[config.mk]
export PLATFORM = ihp-sg13g2
export DESIGN_NAME = store_drain_buffer_flat
export DESIGN_NICKNAME = d
export VERILOG_FILES = /design/src/rtl/store_drain_buffer_if.sv /design/src/rtl/store_drain_buffer.sv /design/src/flat_wrapper.sv
export SDC_FILE = /design/constraint.sdc
export NUM_CORES = 1
export LEC_CHECK = 0
export ABC_AREA = 1
export BUFFER_PORTS_ARGS = -buffer_cell sg13g2_buf_2
export CORE_ASPECT_RATIO = 0.9
export CORE_MARGIN = 35
export CORE_UTILIZATION = 59
export DETAILED_ROUTE_END_ITERATION = 10
export GPL_TIMING_DRIVEN = 0
export PLACE_DENSITY = 0.82
export SYNTH_ARGS = -nofsm -noshare
export SYNTH_HDL_FRONTEND = slang
export SYNTH_SLANG_ARGS = --single-unit
export TNS_END_PERCENT = 100
[constraint.sdc]
create_clock -name clk -period 2.2 [get_ports clk]
set_clock_uncertainty 0.2 [all_clocks]
set_input_delay 0.44 -clock clk [delete_from_list [all_inputs] [get_ports clk]]
set_output_delay 0.44 -clock clk [all_outputs]
set_load 0.03 [all_outputs]
[src/rtl/store_drain_buffer_if.sv]
`default_nettype none
// ===========================================================================
// store_drain_buffer_if : core store port plus memory drain port and status
// Revision: 1.0
// ===========================================================================
interface store_drain_buffer_if #(
  parameter int ERR_W = 8
);
  logic             st_valid;
  logic [31:0]      st_addr;
  logic [31:0]      st_data;
  logic [2:0]       st_width;
  logic             stall;

  logic             mem_req;
  logic             mem_ready;
  logic [31:0]      mem_addr;
  logic [3:0]       mem_be;
  logic [31:0]      mem_wdata;

  logic             empty;
  logic             misaligned_err;
  logic [ERR_W-1:0] err_count;

  modport master (
    output st_valid, st_addr, st_data, st_width, mem_ready,
    input  stall, mem_req, mem_addr, mem_be, mem_wdata,
           empty, misaligned_err, err_count
  );

  modport slave (
    input  st_valid, st_addr, st_data, st_width, mem_ready,
    output stall, mem_req, mem_addr, mem_be, mem_wdata,
           empty, misaligned_err, err_count
  );
endinterface
`default_nettype wire

[src/rtl/store_drain_buffer.sv]
`default_nettype none
// ===========================================================================
// store_drain_buffer : lane-formats core stores into an in-order FIFO and
// drains them over req/ready. Optional macro STORE_COALESCE_EN merges a store
// into the youngest entry when it targets the same word.
// Revision: 1.0
// ===========================================================================
module store_drain_buffer #(
  parameter int DEPTH = 4,
  parameter int ERR_W = 8
) (
  input  logic                clk,
  input  logic                reset_n,
  store_drain_buffer_if.slave bus
);

  localparam int          AW       = $clog2(DEPTH);
  localparam logic [AW:0] CNT_FULL = (AW+1)'(DEPTH);
  localparam logic [AW:0] CNT_ONE  = (AW+1)'(1);

  typedef enum logic [0:0] {
    S_IDLE = 1'b0,
    S_REQ  = 1'b1
  } state_e;

  state_e state_q, state_d;

  logic [AW:0]      wr_ptr_q, wr_ptr_d;
  logic [AW:0]      rd_ptr_q, rd_ptr_d;
  logic [AW:0]      count;
  logic [AW-1:0]    wr_idx, rd_idx, tail_idx;
  logic             full;
  logic             push, pop, req;

  logic [29:0]      ent_addr_q [DEPTH];
  logic [3:0]       ent_be_q   [DEPTH];
  logic [31:0]      ent_data_q [DEPTH];

  logic             legal;
  logic [3:0]       fmt_be;
  logic [31:0]      fmt_data;
  logic             err_inc;
  logic             err_flag_q;
  logic [ERR_W-1:0] err_cnt_q;

  // Pointers carry an extra wrap bit so full and empty stay distinguishable.
  assign count    = wr_ptr_q - rd_ptr_q;
  assign full     = (count == CNT_FULL);
  assign wr_idx   = wr_ptr_q[AW-1:0];
  assign rd_idx   = rd_ptr_q[AW-1:0];
  assign tail_idx = wr_idx - 1'b1;

  always_comb begin
    legal    = 1'b0;
    fmt_be   = 4'b0000;
    fmt_data = bus.st_data;
    case (bus.st_width)
      3'b000: begin
        legal    = 1'b1;
        fmt_be   = 4'b0001 << bus.st_addr[1:0];
        fmt_data = {4{bus.st_data[7:0]}};
      end
      3'b001: begin
        legal    = ~bus.st_addr[0];
        fmt_be   = bus.st_addr[1] ? 4'b1100 : 4'b0011;
        fmt_data = {2{bus.st_data[15:0]}};
      end
      3'b010: begin
        legal    = (bus.st_addr[1:0] == 2'b00);
        fmt_be   = 4'b1111;
        fmt_data = bus.st_data;
      end
      default: begin
        legal = 1'b0;
      end
    endcase
  end

  assign pop     = req & bus.mem_ready;
  assign err_inc = bus.st_valid & ~legal & ~full;

`ifdef STORE_COALESCE_EN
  logic        merge;
  logic [31:0] merge_data;

  // A single-entry FIFO being accepted this cycle cannot absorb a merge.
  assign merge = bus.st_valid & legal & (count != '0)
               & (ent_addr_q[tail_idx] == bus.st_addr[31:2])
               & ~((count == CNT_ONE) & pop);
  assign push  = bus.st_valid & legal & ~merge & ~full;

  always_comb begin
    merge_data = ent_data_q[tail_idx];
    for (int b = 0; b < 4; b++) begin
      if (fmt_be[b]) begin
        merge_data[b*8 +: 8] = fmt_data[b*8 +: 8];
      end
    end
  end
`else
  assign push = bus.st_valid & legal & ~full;
`endif

  assign wr_ptr_d = wr_ptr_q + {{AW{1'b0}}, push};
  assign rd_ptr_d = rd_ptr_q + {{AW{1'b0}}, pop};

  generate
    for (genvar i = 0; i < DEPTH; i++) begin : g_entry
      localparam logic [AW-1:0] IDX = AW'(i);
      always_ff @(posedge clk or negedge reset_n) begin
        if (!reset_n) begin
          ent_addr_q[i] <= '0;
          ent_be_q[i]   <= '0;
          ent_data_q[i] <= '0;
        end else if (push && (wr_idx == IDX)) begin
          ent_addr_q[i] <= bus.st_addr[31:2];
          ent_be_q[i]   <= fmt_be;
          ent_data_q[i] <= fmt_data;
        end
`ifdef STORE_COALESCE_EN
        else if (merge && (tail_idx == IDX)) begin
          ent_be_q[i]   <= ent_be_q[i] | fmt_be;
          ent_data_q[i] <= merge_data;
        end
`endif
      end
    end
  endgenerate

  always_ff @(posedge clk or negedge reset_n) begin
    if (!reset_n) begin
      state_q  <= S_IDLE;
      wr_ptr_q <= '0;
      rd_ptr_q <= '0;
    end else begin
      state_q  <= state_d;
      wr_ptr_q <= wr_ptr_d;
      rd_ptr_q <= rd_ptr_d;
    end
  end

  // Entering REQ on the push edge gives one-cycle latency from an empty FIFO.
  always_comb begin
    state_d = state_q;
    req     = 1'b0;
    case (state_q)
      S_IDLE: begin
        if (wr_ptr_d != rd_ptr_q) begin
          state_d = S_REQ;
        end
      end
      S_REQ: begin
        req = 1'b1;
        if (pop && (wr_ptr_d == rd_ptr_d)) begin
          state_d = S_IDLE;
        end
      end
      default: begin
        state_d = S_IDLE;
      end
    endcase
  end

  always_ff @(posedge clk or negedge reset_n) begin
    if (!reset_n) begin
      err_flag_q <= 1'b0;
      err_cnt_q  <= '0;
    end else if (err_inc) begin
      err_flag_q <= 1'b1;
      if (err_cnt_q != '1) begin
        err_cnt_q <= err_cnt_q + 1'b1;
      end
    end
  end

  assign bus.stall          = full;
  assign bus.empty          = (count == '0);
  assign bus.mem_req        = req;
  assign bus.mem_addr       = req ? {ent_addr_q[rd_idx], 2'b00} : '0;
  assign bus.mem_be         = req ? ent_be_q[rd_idx] : '0;
  assign bus.mem_wdata      = req ? ent_data_q[rd_idx] : '0;
  assign bus.misaligned_err = err_flag_q;
  assign bus.err_count      = err_cnt_q;

endmodule
`default_nettype wire

[src/flat_wrapper.sv]
// flat-port wrapper written by rule: the top's interface ports become plain ports
module store_drain_buffer_flat 
#(
  parameter int DEPTH = 4,
  parameter int ERR_W = 8
)
  (clk, reset_n, bus_st_valid, bus_st_addr, bus_st_data, bus_st_width, bus_mem_ready, bus_stall, bus_mem_req, bus_mem_addr, bus_mem_be, bus_mem_wdata, bus_empty, bus_misaligned_err, bus_err_count);
  store_drain_buffer_if #(.ERR_W(ERR_W)) bus_i ();
  input  logic clk;
  input  logic reset_n;
  input wire logic [$bits(bus_i.st_valid)-1:0] bus_st_valid;
  input wire logic [$bits(bus_i.st_addr)-1:0] bus_st_addr;
  input wire logic [$bits(bus_i.st_data)-1:0] bus_st_data;
  input wire logic [$bits(bus_i.st_width)-1:0] bus_st_width;
  input wire logic [$bits(bus_i.mem_ready)-1:0] bus_mem_ready;
  output wire logic [$bits(bus_i.stall)-1:0] bus_stall;
  output wire logic [$bits(bus_i.mem_req)-1:0] bus_mem_req;
  output wire logic [$bits(bus_i.mem_addr)-1:0] bus_mem_addr;
  output wire logic [$bits(bus_i.mem_be)-1:0] bus_mem_be;
  output wire logic [$bits(bus_i.mem_wdata)-1:0] bus_mem_wdata;
  output wire logic [$bits(bus_i.empty)-1:0] bus_empty;
  output wire logic [$bits(bus_i.misaligned_err)-1:0] bus_misaligned_err;
  output wire logic [$bits(bus_i.err_count)-1:0] bus_err_count;
  assign bus_i.st_valid = bus_st_valid;
  assign bus_i.st_addr = bus_st_addr;
  assign bus_i.st_data = bus_st_data;
  assign bus_i.st_width = bus_st_width;
  assign bus_i.mem_ready = bus_mem_ready;
  assign bus_stall = bus_i.stall;
  assign bus_mem_req = bus_i.mem_req;
  assign bus_mem_addr = bus_i.mem_addr;
  assign bus_mem_be = bus_i.mem_be;
  assign bus_mem_wdata = bus_i.mem_wdata;
  assign bus_empty = bus_i.empty;
  assign bus_misaligned_err = bus_i.misaligned_err;
  assign bus_err_count = bus_i.err_count;
  store_drain_buffer #(.DEPTH(DEPTH), .ERR_W(ERR_W)) u_core (.clk(clk), .reset_n(reset_n), .bus(bus_i));
endmodule
# After elaboration in Yosys (flattened, before gate mapping)
# Cells that the tools add are included.
[totals] memories=0 reg_bits=280 mem_bits_rw=0 latchBits=0 wordCells=72 out_inout_bits=80 input_bits=71 mem_bits_ro=0
[op_classes] n_reduce_logical=10 muxes=20 eq_ne=9 div_mod_pow=0 n_bitwise=10 n_addsub=4 multipliers=0 order_cmp=1 n_shift=1
[ops] operator="2-to-1 mux 32 bit" count=4
[ops] operator="binary-select mux 32 bit (select 2 bit)" count=1
[ops] operator="one-hot mux 32 bit (2 select lines)" count=1
[ops] operator="binary-select mux 30 bit (select 2 bit)" count=1
[ops] operator="2-to-1 mux 30 bit" count=2
[ops] operator="2-to-1 mux 4 bit" count=4
[ops] operator="one-hot mux 4 bit (3 select lines)" count=1
[ops] operator="adder 8 x 1 -> 8 bit (second input constant)" count=1
[ops] operator="binary-select mux 4 bit (select 2 bit)" count=1
[ops] operator="!= test 8 bit (second input constant)" count=1
[ops] operator="adder 3 x 1 -> 3 bit" count=2
[ops] operator="logical NOT 3 bit" count=2
[ops] operator="bitwise AND 1 bit" count=5
[ops] operator="logical AND 1 bit" count=5
[ops] operator="== test 2 bit (second input constant)" count=2
[ops] operator="logical NOT 2 bit" count=2
[ops] operator="inverter 1 bit" count=4
[ops] operator="<< shifter 1 x 2 -> 4 bit (first input constant)" count=1
[ops] operator="== test 3 x 1 -> 1 bit (second input constant)" count=1
[ops] operator="== test 3 x 2 -> 1 bit (second input constant)" count=1
[ops] operator="== test 3 bit" count=1
[ops] operator="== test 3 bit (second input constant)" count=1
[ops] operator=">= comparator 3 bit (second input constant)" count=1
[ops] operator="2-to-1 mux 1 bit" count=3
[ops] operator="7 further kinds" count=7

# Longest topological paths before layout
# Gate-level depths: netlist (run 1).
[logic_depth] depth_word=9 mapped_depth=17 mapped_depth_nobuf=14

# Least setup slack after synthesis (run 1)
# OpenSTA, ideal clock, no wires.
[synth_path] path_kind="input port to flip-flop" start="input port bus_st_width[2]" end="register u_core.ent_data_q[24] (netlist bit)" arrival_ps=1537 setup_ps=123 path_slack_ps=340 path_stages=12 t_required_ps=1877 path_buffers=4 path_cell_list="nor2_2 > buf_8 > inv_8 > nor2_2 > buf_8 > nor2_2 > nor2_2 > nand4_1 > nor2_2 > buf_8 > buf_8 > mux2_1"
[synth_between] elab_chain_cells=5 word_cells_on_any_way=8 classes_between="eq/ne: 2; mux: 2; bitwise: 2; reduce/logical: 2"
[synth_rtl] element="start: declaration" line_no="flat_wrapper.sv:14" rtl="input wire logic [$bits(bus_i.st_width)-1:0] bus_st_width;"
[synth_rtl] element="== test 3 x 2 -> 1 bit, or another cell as far along" line_no="store_drain_buffer.sv:57" rtl="case (bus.st_width)"
[synth_rtl] element="one-hot mux 1 bit (3 select lines)" line_no="store_drain_buffer.sv:57"
[synth_rtl] element="bitwise AND 1 bit (2 in series)" line_no="store_drain_buffer.sv:101" rtl="assign push = bus.st_valid & legal & ~full;"
[synth_rtl] element="logical AND 1 bit" line_no="store_drain_buffer.sv:115" rtl="end else if (push && (wr_idx == IDX)) begin"
[synth_rtl] element="end signal: indexed assignment" line_no="store_drain_buffer.sv:118" rtl="ent_data_q[i] <= fmt_data;"
[synth_rtl] element="end: declaration" line_no="store_drain_buffer.sv:37" rtl="logic [31:0] ent_data_q [DEPTH];"
# Several ways; a longest one is shown, not always the timed one.
# A chain may end at the register's enable or synchronous reset.

# Worst setup path in the final report (run 1)
[layout_path] start="input port bus_st_width[1]" end="register u_core.ent_data_q[111] (netlist bit)"
# The elaborated chain is that of the path after synthesis.

==> results.tsv, run 1 <==
stage	metric	value	unit
drt	routed_via_density	6.94	
setup_path	crit_family	buffers and inverters	
timing	drv_fanout	0	
grt	gr-total-overflow	0	
placement	post-place-ws	-1.39	ns
grt	grt_util_all_layers	11.3	%
placement	dp_cells	1841	
drt	antenna_left	0	
grt	antenna_found_initial	0	
cells_and_area	syn_to_final_growth	23.6	%
yosys	ys_ff_latch	280	
yosys	yosysWarningCount	1	
setup_path	critPathBufInv	10	
drt	routed.top_layer	Metal5	
timing	worst_slack	0.0412	ns
clock_tree	cts_htree_levels	3	
setup_path	crit_fanout	8	
yosys	syn_inst	1536	
setup_path	slowest_stage	mux2_1	
cells_and_area	final_cells	1909	
yosys	synth.cell_area	25700	um^2
cells_and_area	final_cell_mix	279 x dfrbpq_1, 239 x o21ai_1, 200 x a21oi_1	
timing	fin_crit	2.16	ns
timing	period_share	98.1	%
floorplan	start_util	60.7	%
cells_and_area	final_cell_area	31700	um^2
yosys	syn-mean-instance-area	16.7	um^2
cells_and_area	fin_nets	1977	
placement	dp_hpwl	51800	um
setup_path	crit_required	2.19	ns
clock_tree	ctsHoldBuffers	0	
setup_path	arrival	2.15	ns
cells_and_area	final_common_cell	dfrbpq_1	
timing	hold_ws	0.0827	ns
grt	grt_pass1_wl	101000	um
setup_path	critPathKind	in2reg	
timing	fmax	0.463	GHz
drt	drc	0	
drt	finalWirelength	71300	um
floorplan	die_w	290	um
floorplan	core	42300	um^2
clock_tree	clock-root-buffer	buf_8	
floorplan	rows	51	
grt	grt_pass1_vias	12834	
clock_tree	cts_buffers	44	
placement	dpl_cell_area	28100	um^2
power	ir_worst_vdd	11.9	mV
drt	first_pass_iters	9	
cells_and_area	layout-drive-gt1-share	23.9	%
timing	relSlewSlack	83.1	%
yosys	yosysSeqAreaShare	53.4	%
timing	tns	0	ns
drt	vias	13251	
setup_path	cp_cell_sequence	buf_2 -> nor2_2 -> buf_8 -> inv_8 -> buf_8 -> nor2_2 -> buf_8 -> nor2_2 -> nor2_2 -> nand4_1 -> buf_1 -> buf_1 -> nor2_2 -> buf_8 -> buf_8 -> buf_2 -> mux2_1	
yosys	synth_cell_types	26	
setup_path	cp-end-kind	flip-flop	
timing	hold_viol	0	
cells_and_area	fillers	1640	
hold_path	hold_class	reg2reg	
clock_tree	insertion_delay	0.31	ns
floorplan	io_pins	151	
timing	setup_viol	0	
drt	wl_metal2	34200	um
clock_tree	cts_tree	done	
run_status	outcome	finished clean	
setup_path	start_kind	input pin	
drt	drtIter0Drc	1249	
clock_tree	clock_sinks	280	
drt	dr_wl_metal4	6450	um
timing	slew_viol_final	0	
grt	grt_max_degree	9	
power	cellPowerDensity	758	nW/um^2
drt	wl_metal3	30500	um
timing	worst_slew_pin_slew	0.425	ns
setup_path	cpPeakStageDelay	0.21	ns
floorplan	taps	0	
clock_tree	clockBufferDepth	3	
power	p_leak	973	nW
floorplan	dieArea	77600	um^2
cells_and_area	fin_util	75.0	%
cells_and_area	num_antenna_cells	0	
flow_run	drv_cap	0	
clock_tree	cts.clk_slew.worst_paths	0.02	ns
placement	gp_congestion	0.518	
power	fin_total_pwr	24.1	mW
floorplan	die_h	268	um
placement	port_buffers	148	
drt	wl_per_cell	37.3	um
## cells by family (layout without fill, tap and decap cells)
group	count (synthesis)	in the layout	share of synthesized area, %
AO/OA/AOI/OAI	493	493	18.1
AND/OR/NAND/NOR	415	415	13.3
flip-flops	280	280	53.4
buffers and inverters	279	651	10.5
multiplexers	56	56	3.96
XOR/XNOR	12	12	0.679
other	1	2	0.0283
## worst paths after layout
| check | start | to | slack (ns) | cells after the start |
|---|---|---|---|---|
| max | bus_st_width[1] | u_core.ent_data_q[111]$_DFFE_PN0P_ | 0.04 | 17 |
| max in group asynchronous | reset_n | u_core.ent_data_q[106]$_DFFE_PN0P_ | 0.50 | 6 |
| min in group asynchronous | reset_n | u_core.ent_data_q[41]$_DFFE_PN0P_ | 0.58 | 3 |
| max reg2reg | u_core.rd_ptr_q[1]$_DFF_PN0_ | u_core.ent_data_q[111]$_DFFE_PN0P_ | 0.26 | 14 |
| min reg2reg | u_core.bus.misaligned_err$_DFFE_PN0P_ | u_core.bus.misaligned_err$_DFFE_PN0P_ | 0.08 | 1 |
| min | u_core.bus.misaligned_err$_DFFE_PN0P_ | u_core.bus.misaligned_err$_DFFE_PN0P_ | 0.08 | 1 |
## cell type report
type	instances	area, um^2	share of cell area [%]
Sequential cell	280	13700	43.2
Multi-Input combinational cell	976	9360	29.5
Timing Repair Buffer	328	3790	11.9
Clock buffer	49	2030	6.39
Buffer	111	1900	5.99
Inverter	163	925	2.92
Tie cell	2	14.5	0.0457
## registers in the layout, summed over array words and instances, names as in the netlist
signal                     flops
u_core.bus.err_count           8
u_core.ent_data_q            128
u_core.ent_be_q               16
u_core.state_q                 1
u_core.ent_addr_q            120
u_core.wr_ptr_q                3
u_core.rd_ptr_q                3
u_core.bus.misaligned_err      1
## synthesized netlist by cell type
cell	instances	area share, %
nand2b_1	79	2.8
nor2b_1	3	0.11
dfrbpq_1	280	53
buf_2	3	0.11
xor2_1	3	0.17
a21oi_2	31	1.8
a22oi_1	5	0.21
nor3_1	1	0.035
nand4_1	4	0.17
buf_4	11	0.62
nor2_2	17	0.72
buf_16	9	1.6
buf_1	61	1.7
inv_1	161	3.4
tielo	1	0.028
inv_8	1	0.071
nor2_1	87	2.5
xnor2_1	9	0.51
a21oi_1	218	7.7
buf_8	32	2.9
nand3_1	49	1.7
o21ai_1	239	8.4
mux2_1	56	4.0
nand2_1	153	4.3
inv_2	1	0.028
nand2_2	22	0.93
## layer usage
metal   up-vias  global-route usage [%]
Metal2     6356                    27.4
Metal5        -                       0
Metal1     6031                       -
Metal4       20                    1.22
Metal3      844                    17.7
## what timing repair did
item / 4_1_cts / 5_1_grt
gates cloned: 0 / 0
gates resized for setup: 220 / 61
endpoints found under the setup margin: 332 / 267
pin swaps: 21 / 13
setup buffers: 14 / 10
## power by group
part	total, mW	internal [mW]	switching [mW]
registers	10.7	10.0	0.685
clock network	4.50	2.93	1.56
logic	8.86	3.60	5.26
total	24.1	16.5	7.51
Note: power is estimated with default switching activity, not from simulation.
==> run 2, diff against run 1 <==
--- a/config.mk
+++ b/config.mk
@@ -13,6 +13,7 @@
 export DETAILED_ROUTE_END_ITERATION = 10
 export GPL_TIMING_DRIVEN = 0
 export PLACE_DENSITY = 0.82
+export RECOVER_POWER = 50
 export SYNTH_ARGS = -nofsm -noshare
 export SYNTH_HDL_FRONTEND = slang
 export SYNTH_SLANG_ARGS = --single-unit
==> run 2 against run 1 <==
Critical path depth rose by 1; sequential power is essentially flat; sequential share of layout area is essentially flat; register-to-register slack is essentially flat; sequential cell count stayed put; clock power about the same; first-iteration DRC count increased by 5.2%; routed wire length hardly changed; global-route usage unchanged; cell count is the same; via count is 0.32% higher; critical path type unchanged.
==> results.tsv, run 2 (synthesized netlist as in run 1, its figures left out) <==
stage	metric	value	unit	change
run_status	outcome	finished clean		unchanged
grt	antenna_found_initial	0		unchanged
timing	period_share	98.6	%	was 98.1%
timing	setup_viol	0		unchanged
cells_and_area	layout-drive-gt1-share	23.2	%	was 23.9%
clock_tree	cts_buffers	44		unchanged
floorplan	io_pins	151		unchanged
timing	worst_slack	0.0308	ns	was 0.0412 ns
clock_tree	cts_htree_levels	3		unchanged
grt	grt_pass1_vias	12834		unchanged
clock_tree	clockBufferDepth	3		unchanged
cells_and_area	fin_nets	1977		unchanged
timing	relSlewSlack	83.6	%	was 83.1%
power	p_sw	7.51	mW	about the same
placement	dp_cells	1841		unchanged
cells_and_area	num_antenna_cells	0		unchanged
setup_path	crit_path_end	u_core.ent_data_q[37]$_DFFE_PN0P_		was u_core.ent_data_q[111]$_DFFE_PN0P_
timing	hold_viol	0		unchanged
floorplan	start_util	60.7	%	unchanged
setup_path	critPathKind	in2reg		unchanged
timing	worst_slew_pin_slew	0.412	ns	was 0.425 ns
cells_and_area	final_cells	1909		unchanged
setup_path	crit_fanout	8		unchanged
setup_path	r2r_cells	15		was 14
cells_and_area	reg_top3	u_core.ent_data_q: 128 flops, u_core.ent_addr_q: 120 flops, u_core.ent_be_q: 16 flops		unchanged
floorplan	dieArea	77600	um^2	unchanged
grt	grt_pass1_wl	101000	um	unchanged
placement	dpl_cell_area	28100	um^2	unchanged
clock_tree	ctsHoldBuffers	0		unchanged
setup_path	start_kind	input pin		unchanged
flow_run	drv_cap	0		unchanged
floorplan	die_w	290	um	unchanged
setup_path	crit_required	2.17	ns	was 2.19 ns
timing	slew_viol_final	0		unchanged
cells_and_area	syn_to_final_growth	23.5	%	was 23.6%
setup_path	worst_r2r_endpoint	u_core.ent_data_q[37]$_DFFE_PN0P_		was u_core.ent_data_q[111]$_DFFE_PN0P_
setup_path	reg2reg_slack	0.27	ns	was 0.26 ns
clock_tree	cts.clk_slew.worst_paths	0.03	ns	was 0.02 ns
floorplan	die_h	268	um	unchanged
drt	first_pass_iters	5		was 9
floorplan	rows	51		unchanged
power	switching_share	31.2	%	about the same
drt	drtIter0Drc	1314		was 1249
timing	tns	0	ns	unchanged
drt	drc	0		unchanged
drt	finalWirelength	71300	um	about the same
setup_path	cp-end-kind	flip-flop		unchanged
power	power_frac_comb	36.8	%	about the same
drt	routed_via_density	6.96		was 6.94
cells_and_area	final_cell_area	31700	um^2	about the same
power	seqPwrFrac	44.5	%	about the same
timing	fin_crit	2.17	ns	was 2.16 ns
clock_tree	cts_tree	done		unchanged
power	ir_worst_vdd	11.9	mV	about the same
placement	port_buffers	148		unchanged
cells_and_area	final_cell_mix	279 x dfrbpq_1, 239 x o21ai_1, 201 x a21oi_1		was 279 x dfrbpq_1, 239 x o21ai_1, 200 x a21oi_1
power	p_leak	974	nW	was 973 nW
cells_and_area	fillers	1641		was 1640
cells_and_area	regMostFlops	u_core.ent_data_q		unchanged
placement	post-place-ws	-1.39	ns	unchanged
hold_path	hold_class	reg2reg		unchanged
cells_and_area	fin_util	75.0	%	about the same
setup_path	arrival	2.14	ns	was 2.15 ns
clock_tree	insertion_delay	0.31	ns	about the same
power	cellPowerDensity	758	nW/um^2	about the same
grt	gr-total-overflow	0		unchanged
cells_and_area	final_common_cell	dfrbpq_1		unchanged
floorplan	core	42300	um^2	unchanged
clock_tree	clock_sinks	280		unchanged
timing	drv_fanout	0		unchanged
power	p_int	16.5	mW	about the same
timing	fmax	0.461	GHz	was 0.463 GHz
drt	wl_per_cell	37.4	um	was 37.3 um
cells_and_area	largest_reg_flops	128		unchanged
setup_path	reg2reg_from	u_core.rd_ptr_q[1]$_DFF_PN0_		unchanged
power	clkPwrFrac	18.7	%	about the same
clock_tree	clock-root-buffer	buf_8		unchanged
grt	grt_util_all_layers	11.3	%	unchanged
placement	dp_hpwl	51800	um	unchanged
placement	gp_congestion	0.518		unchanged
drt	vias	13293		was 13251
drt	antenna_left	0		unchanged
floorplan	taps	0		unchanged
setup_path	startpoint	bus_st_width[1]		unchanged
grt	grt_max_degree	9		unchanged
-- run 2: timing repair --
action | 4_1_cts | 5_1_grt
gates cloned | 0 | 0
endpoints found under the setup margin | 332 | 267
setup buffers | 14 | 10
resized for setup | 220 | 61
pin swaps | 21 | 13
-- run 2: power by group through the flow --
stage / Sequential [mW] / Combinational [mW] / Clock (mW)
after global placement: 10.7 / 7.10 / 0
after detailed placement: 10.7 / 7.60 / 0
after floorplan: 10.5 / 4.76 / 0
after global routing: 10.8 / 9.51 / 4.64
final: 10.7 / 8.84 / 4.49
after CTS: 10.6 / 8.45 / 4.44
-- run 2: how the worst min path moves through the flow --
stage,slack [ns],start,end,cells past startpoint
after CTS,0.08,bus_st_addr[24],u_core.ent_addr_q[52]$_DFFE_PN0P_,3
after detailed placement,0.08,u_core.bus.misaligned_err$_DFFE_PN0P_,u_core.bus.misaligned_err$_DFFE_PN0P_,1
after floorplan,0.07,u_core.ent_addr_q[0]$_DFFE_PN0P_,u_core.ent_addr_q[0]$_DFFE_PN0P_,2
final,0.08,u_core.bus.misaligned_err$_DFFE_PN0P_,u_core.bus.misaligned_err$_DFFE_PN0P_,1
after global placement,0.07,u_core.bus.misaligned_err$_DFFE_PN0P_,u_core.bus.misaligned_err$_DFFE_PN0P_,1
after global routing,0.08,bus_st_addr[21],u_core.ent_addr_q[49]$_DFFE_PN0P_,3
-- run 2: critical path: stages --
cell	delay (ns)
buf_2	0.08
nor2_2	0.08
buf_8	0.10
inv_8	0.02
buf_8	0.07
nor2_2	0.08
buf_8	0.10
nor2_2	0.03
nor2_2	0.15
nand4_1	0.19
buf_1	0.13
nor2_2	0.08
buf_8	0.10
buf_1	0.12
buf_8	0.10
buf_2	0.13
nand2_1	0.08
o21ai_1	0.05
-- run 2: stage by stage --
stage               power (mW)  hold WS, ns
finish                    24.0       0.0823
global route              25.0       0.0818
CTS                       23.5       0.0820
detailed placement        18.3       0.0752
global placement          17.8       0.0742
floorplan                 15.3       0.0687
-- run 2: layer usage --
layer	wire length [um]	track usage, %	vias to the layer above
Metal3	30300	17.7	900
Metal5	310	0	-
Metal4	6510	1.22	25
Metal1	-	-	6031
Metal2	34200	27.4	6337
-- run 2: cell type report --
class / count / area [um^2] / share of cell area, %
clock buffer: 49 / 2030 / 6.39
multi-input combinational: 976 / 9350 / 29.5
buffer: 111 / 1900 / 6.00
inverter: 163 / 925 / 2.92
timing repair buffer: 328 / 3770 / 11.9
sequential: 280 / 13700 / 43.3
tie: 2 / 14.5 / 0.0458
==> run 3, diff against run 2 <==
--- a/config.mk
+++ b/config.mk
@@ -9,11 +9,13 @@
 export BUFFER_PORTS_ARGS = -buffer_cell sg13g2_buf_2
 export CORE_ASPECT_RATIO = 0.9
 export CORE_MARGIN = 35
-export CORE_UTILIZATION = 59
+export CORE_UTILIZATION = 50
 export DETAILED_ROUTE_END_ITERATION = 10
 export GPL_TIMING_DRIVEN = 0
-export PLACE_DENSITY = 0.82
+export HOLD_SLACK_MARGIN = 0.1
+export PLACE_DENSITY = 0.71
 export RECOVER_POWER = 50
+export SLEW_MARGIN = 20
 export SYNTH_ARGS = -nofsm -noshare
 export SYNTH_HDL_FRONTEND = slang
 export SYNTH_SLANG_ARGS = --single-unit
==> run 3 against run 2 <==
Die area up 13%; maximum frequency grew 0.18%; cell area grew 3.3%; largest cell class unchanged; critical endpoint is now u_core.state_q$_DFF_PN0_; routed wire length shrank 2.8%; register-to-register slack gained 0.06 ns; sequential share of layout area fell by 1.4 points; via count decreased by 3.9%; highest routed layer unchanged; utilization decreased by 10 points; combinational power increased by 3.6%; global-route usage shrank 1.4 points; count of clock-buffer cells in the layout unchanged; setup slack better by 0.0038 ns.
==> results.tsv, run 3 (synthesized netlist as in run 1, its figures left out) <==
stage	metric	value	unit	change
run_status	outcome	finished clean		unchanged
floorplan	start_util	50.8	%	was 60.7%
setup_path	crit_fanout	8		unchanged
power	ir_worst_vdd	19.4	mV	was 11.9 mV
grt	grt_pass1_vias	12876		was 12834
floorplan	io_pins	151		unchanged
flow_run	drv_cap	0		unchanged
timing	fmax	0.462	GHz	was 0.461 GHz
drt	drtIter0Drc	679		was 1314
grt	grt_util_all_layers	9.96	%	was 11.3%
setup_path	worst_r2r_endpoint	u_core.ent_data_q[41]$_DFFE_PN0P_		was u_core.ent_data_q[37]$_DFFE_PN0P_
power	p_leak	1410	nW	was 974 nW
setup_path	reg2reg_slack	0.33	ns	was 0.27 ns
cells_and_area	largest_reg_flops	128		unchanged
drt	drc	0		unchanged
timing	tns	0	ns	unchanged
drt	antenna_left	0		unchanged
drt	first_pass_iters	5		unchanged
setup_path	crit_path_end	u_core.state_q$_DFF_PN0_		was u_core.ent_data_q[37]$_DFFE_PN0P_
grt	grt_pass1_wl	100000	um	was 101000 um
clock_tree	cts_htree_levels	3		unchanged
drt	routed_via_density	6.50		was 6.96
floorplan	dieArea	88000	um^2	was 77600 um^2
clock_tree	clock_sinks	280		unchanged
timing	worst_slew_pin_slew	0.420	ns	was 0.412 ns
clock_tree	clockBufferDepth	3		unchanged
floorplan	taps	0		unchanged
floorplan	die_h	285	um	was 268 um
placement	dp_hpwl	52400	um	was 51800 um
drt	vias	12775		was 13293
cells_and_area	final_cell_mix	279 x dfrbpq_1, 239 x o21ai_1, 192 x a21oi_1		was 279 x dfrbpq_1, 239 x o21ai_1, 201 x a21oi_1
setup_path	crit_required	2.19	ns	was 2.17 ns
power	cellPowerDensity	741	nW/um^2	was 758 nW/um^2
cells_and_area	layout-drive-gt1-share	23.9	%	was 23.2%
grt	antenna_found_initial	0		unchanged
timing	fin_crit	2.17	ns	about the same
setup_path	reg2reg_from	u_core.rd_ptr_q[0]$_DFF_PN0_		was u_core.rd_ptr_q[1]$_DFF_PN0_
placement	gp_congestion	0.495		was 0.518
setup_path	r2r_cells	16		was 15
floorplan	die_w	309	um	was 290 um
clock_tree	insertion_delay	0.31	ns	about the same
clock_tree	cts_buffers	44		unchanged
timing	slew_viol_final	0		unchanged
drt	wl_per_cell	35.3	um	was 37.4 um
cells_and_area	fillers	2381		was 1641
setup_path	start_kind	input pin		unchanged
timing	relSlewSlack	83.3	%	was 83.6%
cells_and_area	syn_to_final_growth	27.6	%	was 23.5%
timing	period_share	98.4	%	was 98.6%
clock_tree	cts_tree	done		unchanged
timing	setup_viol	0		unchanged
placement	port_buffers	148		unchanged
setup_path	arrival	2.16	ns	was 2.14 ns
setup_path	critPathKind	in2reg		unchanged
floorplan	core	50500	um^2	was 42300 um^2
grt	gr-total-overflow	0		unchanged
clock_tree	cts.clk_slew.worst_paths	0.03	ns	about the same
clock_tree	clock-root-buffer	buf_8		unchanged
cells_and_area	fin_nets	2033		was 1977
timing	drv_fanout	0		unchanged
cells_and_area	num_antenna_cells	0		unchanged
setup_path	startpoint	bus_st_width[1]		unchanged
drt	finalWirelength	69300	um	was 71300 um
setup_path	cp-end-kind	flip-flop		unchanged
cells_and_area	regMostFlops	u_core.ent_data_q		unchanged
timing	rsz0062_at_grt	yes		
grt	grt_max_degree	9		unchanged
hold_path	hold_class	reg2reg		unchanged
timing	hold_viol	0		unchanged
cells_and_area	fin_util	64.9	%	was 75.0%
floorplan	rows	56		was 51
cells_and_area	final_common_cell	dfrbpq_1		unchanged
cells_and_area	reg_top3	u_core.ent_data_q: 128 flops, u_core.ent_addr_q: 120 flops, u_core.ent_be_q: 16 flops		unchanged
[run 3: final cells by class]
type	count	area, um^2	share of cell area (%)
buffer	114	1930	5.90
clock buffer	49	2030	6.19
inverter	163	927	2.83
multi-input combinational	976	9410	28.7
sequential	280	13700	41.9
tie	2	14.5	0.0443
timing repair buffer	381	4720	14.4
[run 3: worst min path at each step]
stage	end	start	slack [ns]	cells after the start
final	u_core.ent_addr_q[58]$_DFFE_PN0P_	u_core.ent_addr_q[58]$_DFFE_PN0P_	0.1	2
after global routing	u_core.ent_data_q[38]$_DFFE_PN0P_	bus_st_data[6]	0.10	3
after CTS	u_core.ent_addr_q[80]$_DFFE_PN0P_	u_core.ent_addr_q[80]$_DFFE_PN0P_	0.10	2
after detailed placement	u_core.bus.misaligned_err$_DFFE_PN0P_	u_core.bus.misaligned_err$_DFFE_PN0P_	0.08	1
after global placement	u_core.bus.misaligned_err$_DFFE_PN0P_	u_core.bus.misaligned_err$_DFFE_PN0P_	0.08	1
after floorplan	u_core.ent_addr_q[0]$_DFFE_PN0P_	u_core.ent_addr_q[0]$_DFFE_PN0P_	0.07	2
[run 3: critical path, cell delays in order]
cell	delay, ns
buf_2	0.08
nor2_2	0.07
buf_8	0.08
buf_8	0.08
inv_8	0.02
buf_4	0.08
nor2_2	0.06
buf_8	0.08
buf_8	0.07
nor2_2	0.03
nor2_2	0.14
nand3_1	0.14
buf_1	0.09
buf_1	0.06
buf_1	0.06
buf_1	0.06
buf_1	0.07
nand2_2	0.04
nand3_1	0.12
nand2_2	0.06
nand3_1	0.10
nor2_2	0.07
nor2_1	0.04
[run 3: repair_timing]
item,4_1_cts,5_1_grt
setup endpoints to repair,331,234
resized for setup,190,96
endpoints found under the hold margin,59,2
pin swaps,10,19
gates cloned,0,0
setup buffers,15,5
hold buffers,59,2
[run 3: through the flow]
stage	hold slack (ns)	power, mW	area, um^2	cells	worst slack, ns
global placement	0.0753	17.9	27000	1685	-2.21
detailed placement	0.0752	18.3	28100	1838	-1.38
CTS	0.100	23.6	32100	1959	-0.00164
finish	0.0993	24.3	32800	1965	0.0346
floorplan	0.0687	15.3	25700	1537	0.340
global route	0.100	25.3	32800	1965	-0.0441
[run 3: power by group]
group | total, mW | internal [mW] | switching, mW
combinational | 9.16 | 3.96 | 5.19
clock | 4.50 | 2.93 | 1.56
sequential | 10.6 | 10.0 | 0.624
[run 3: routing by layer]
layer | global-route usage [%] | vias up | routed length (um)
Metal3 | 16.1 | 481 | 30900
Metal4 | 0.201 | 2 | 3210
Metal5 | 0 | - | 20
Metal1 | - | 6135 | -
Metal2 | 24.3 | 6157 | 35200
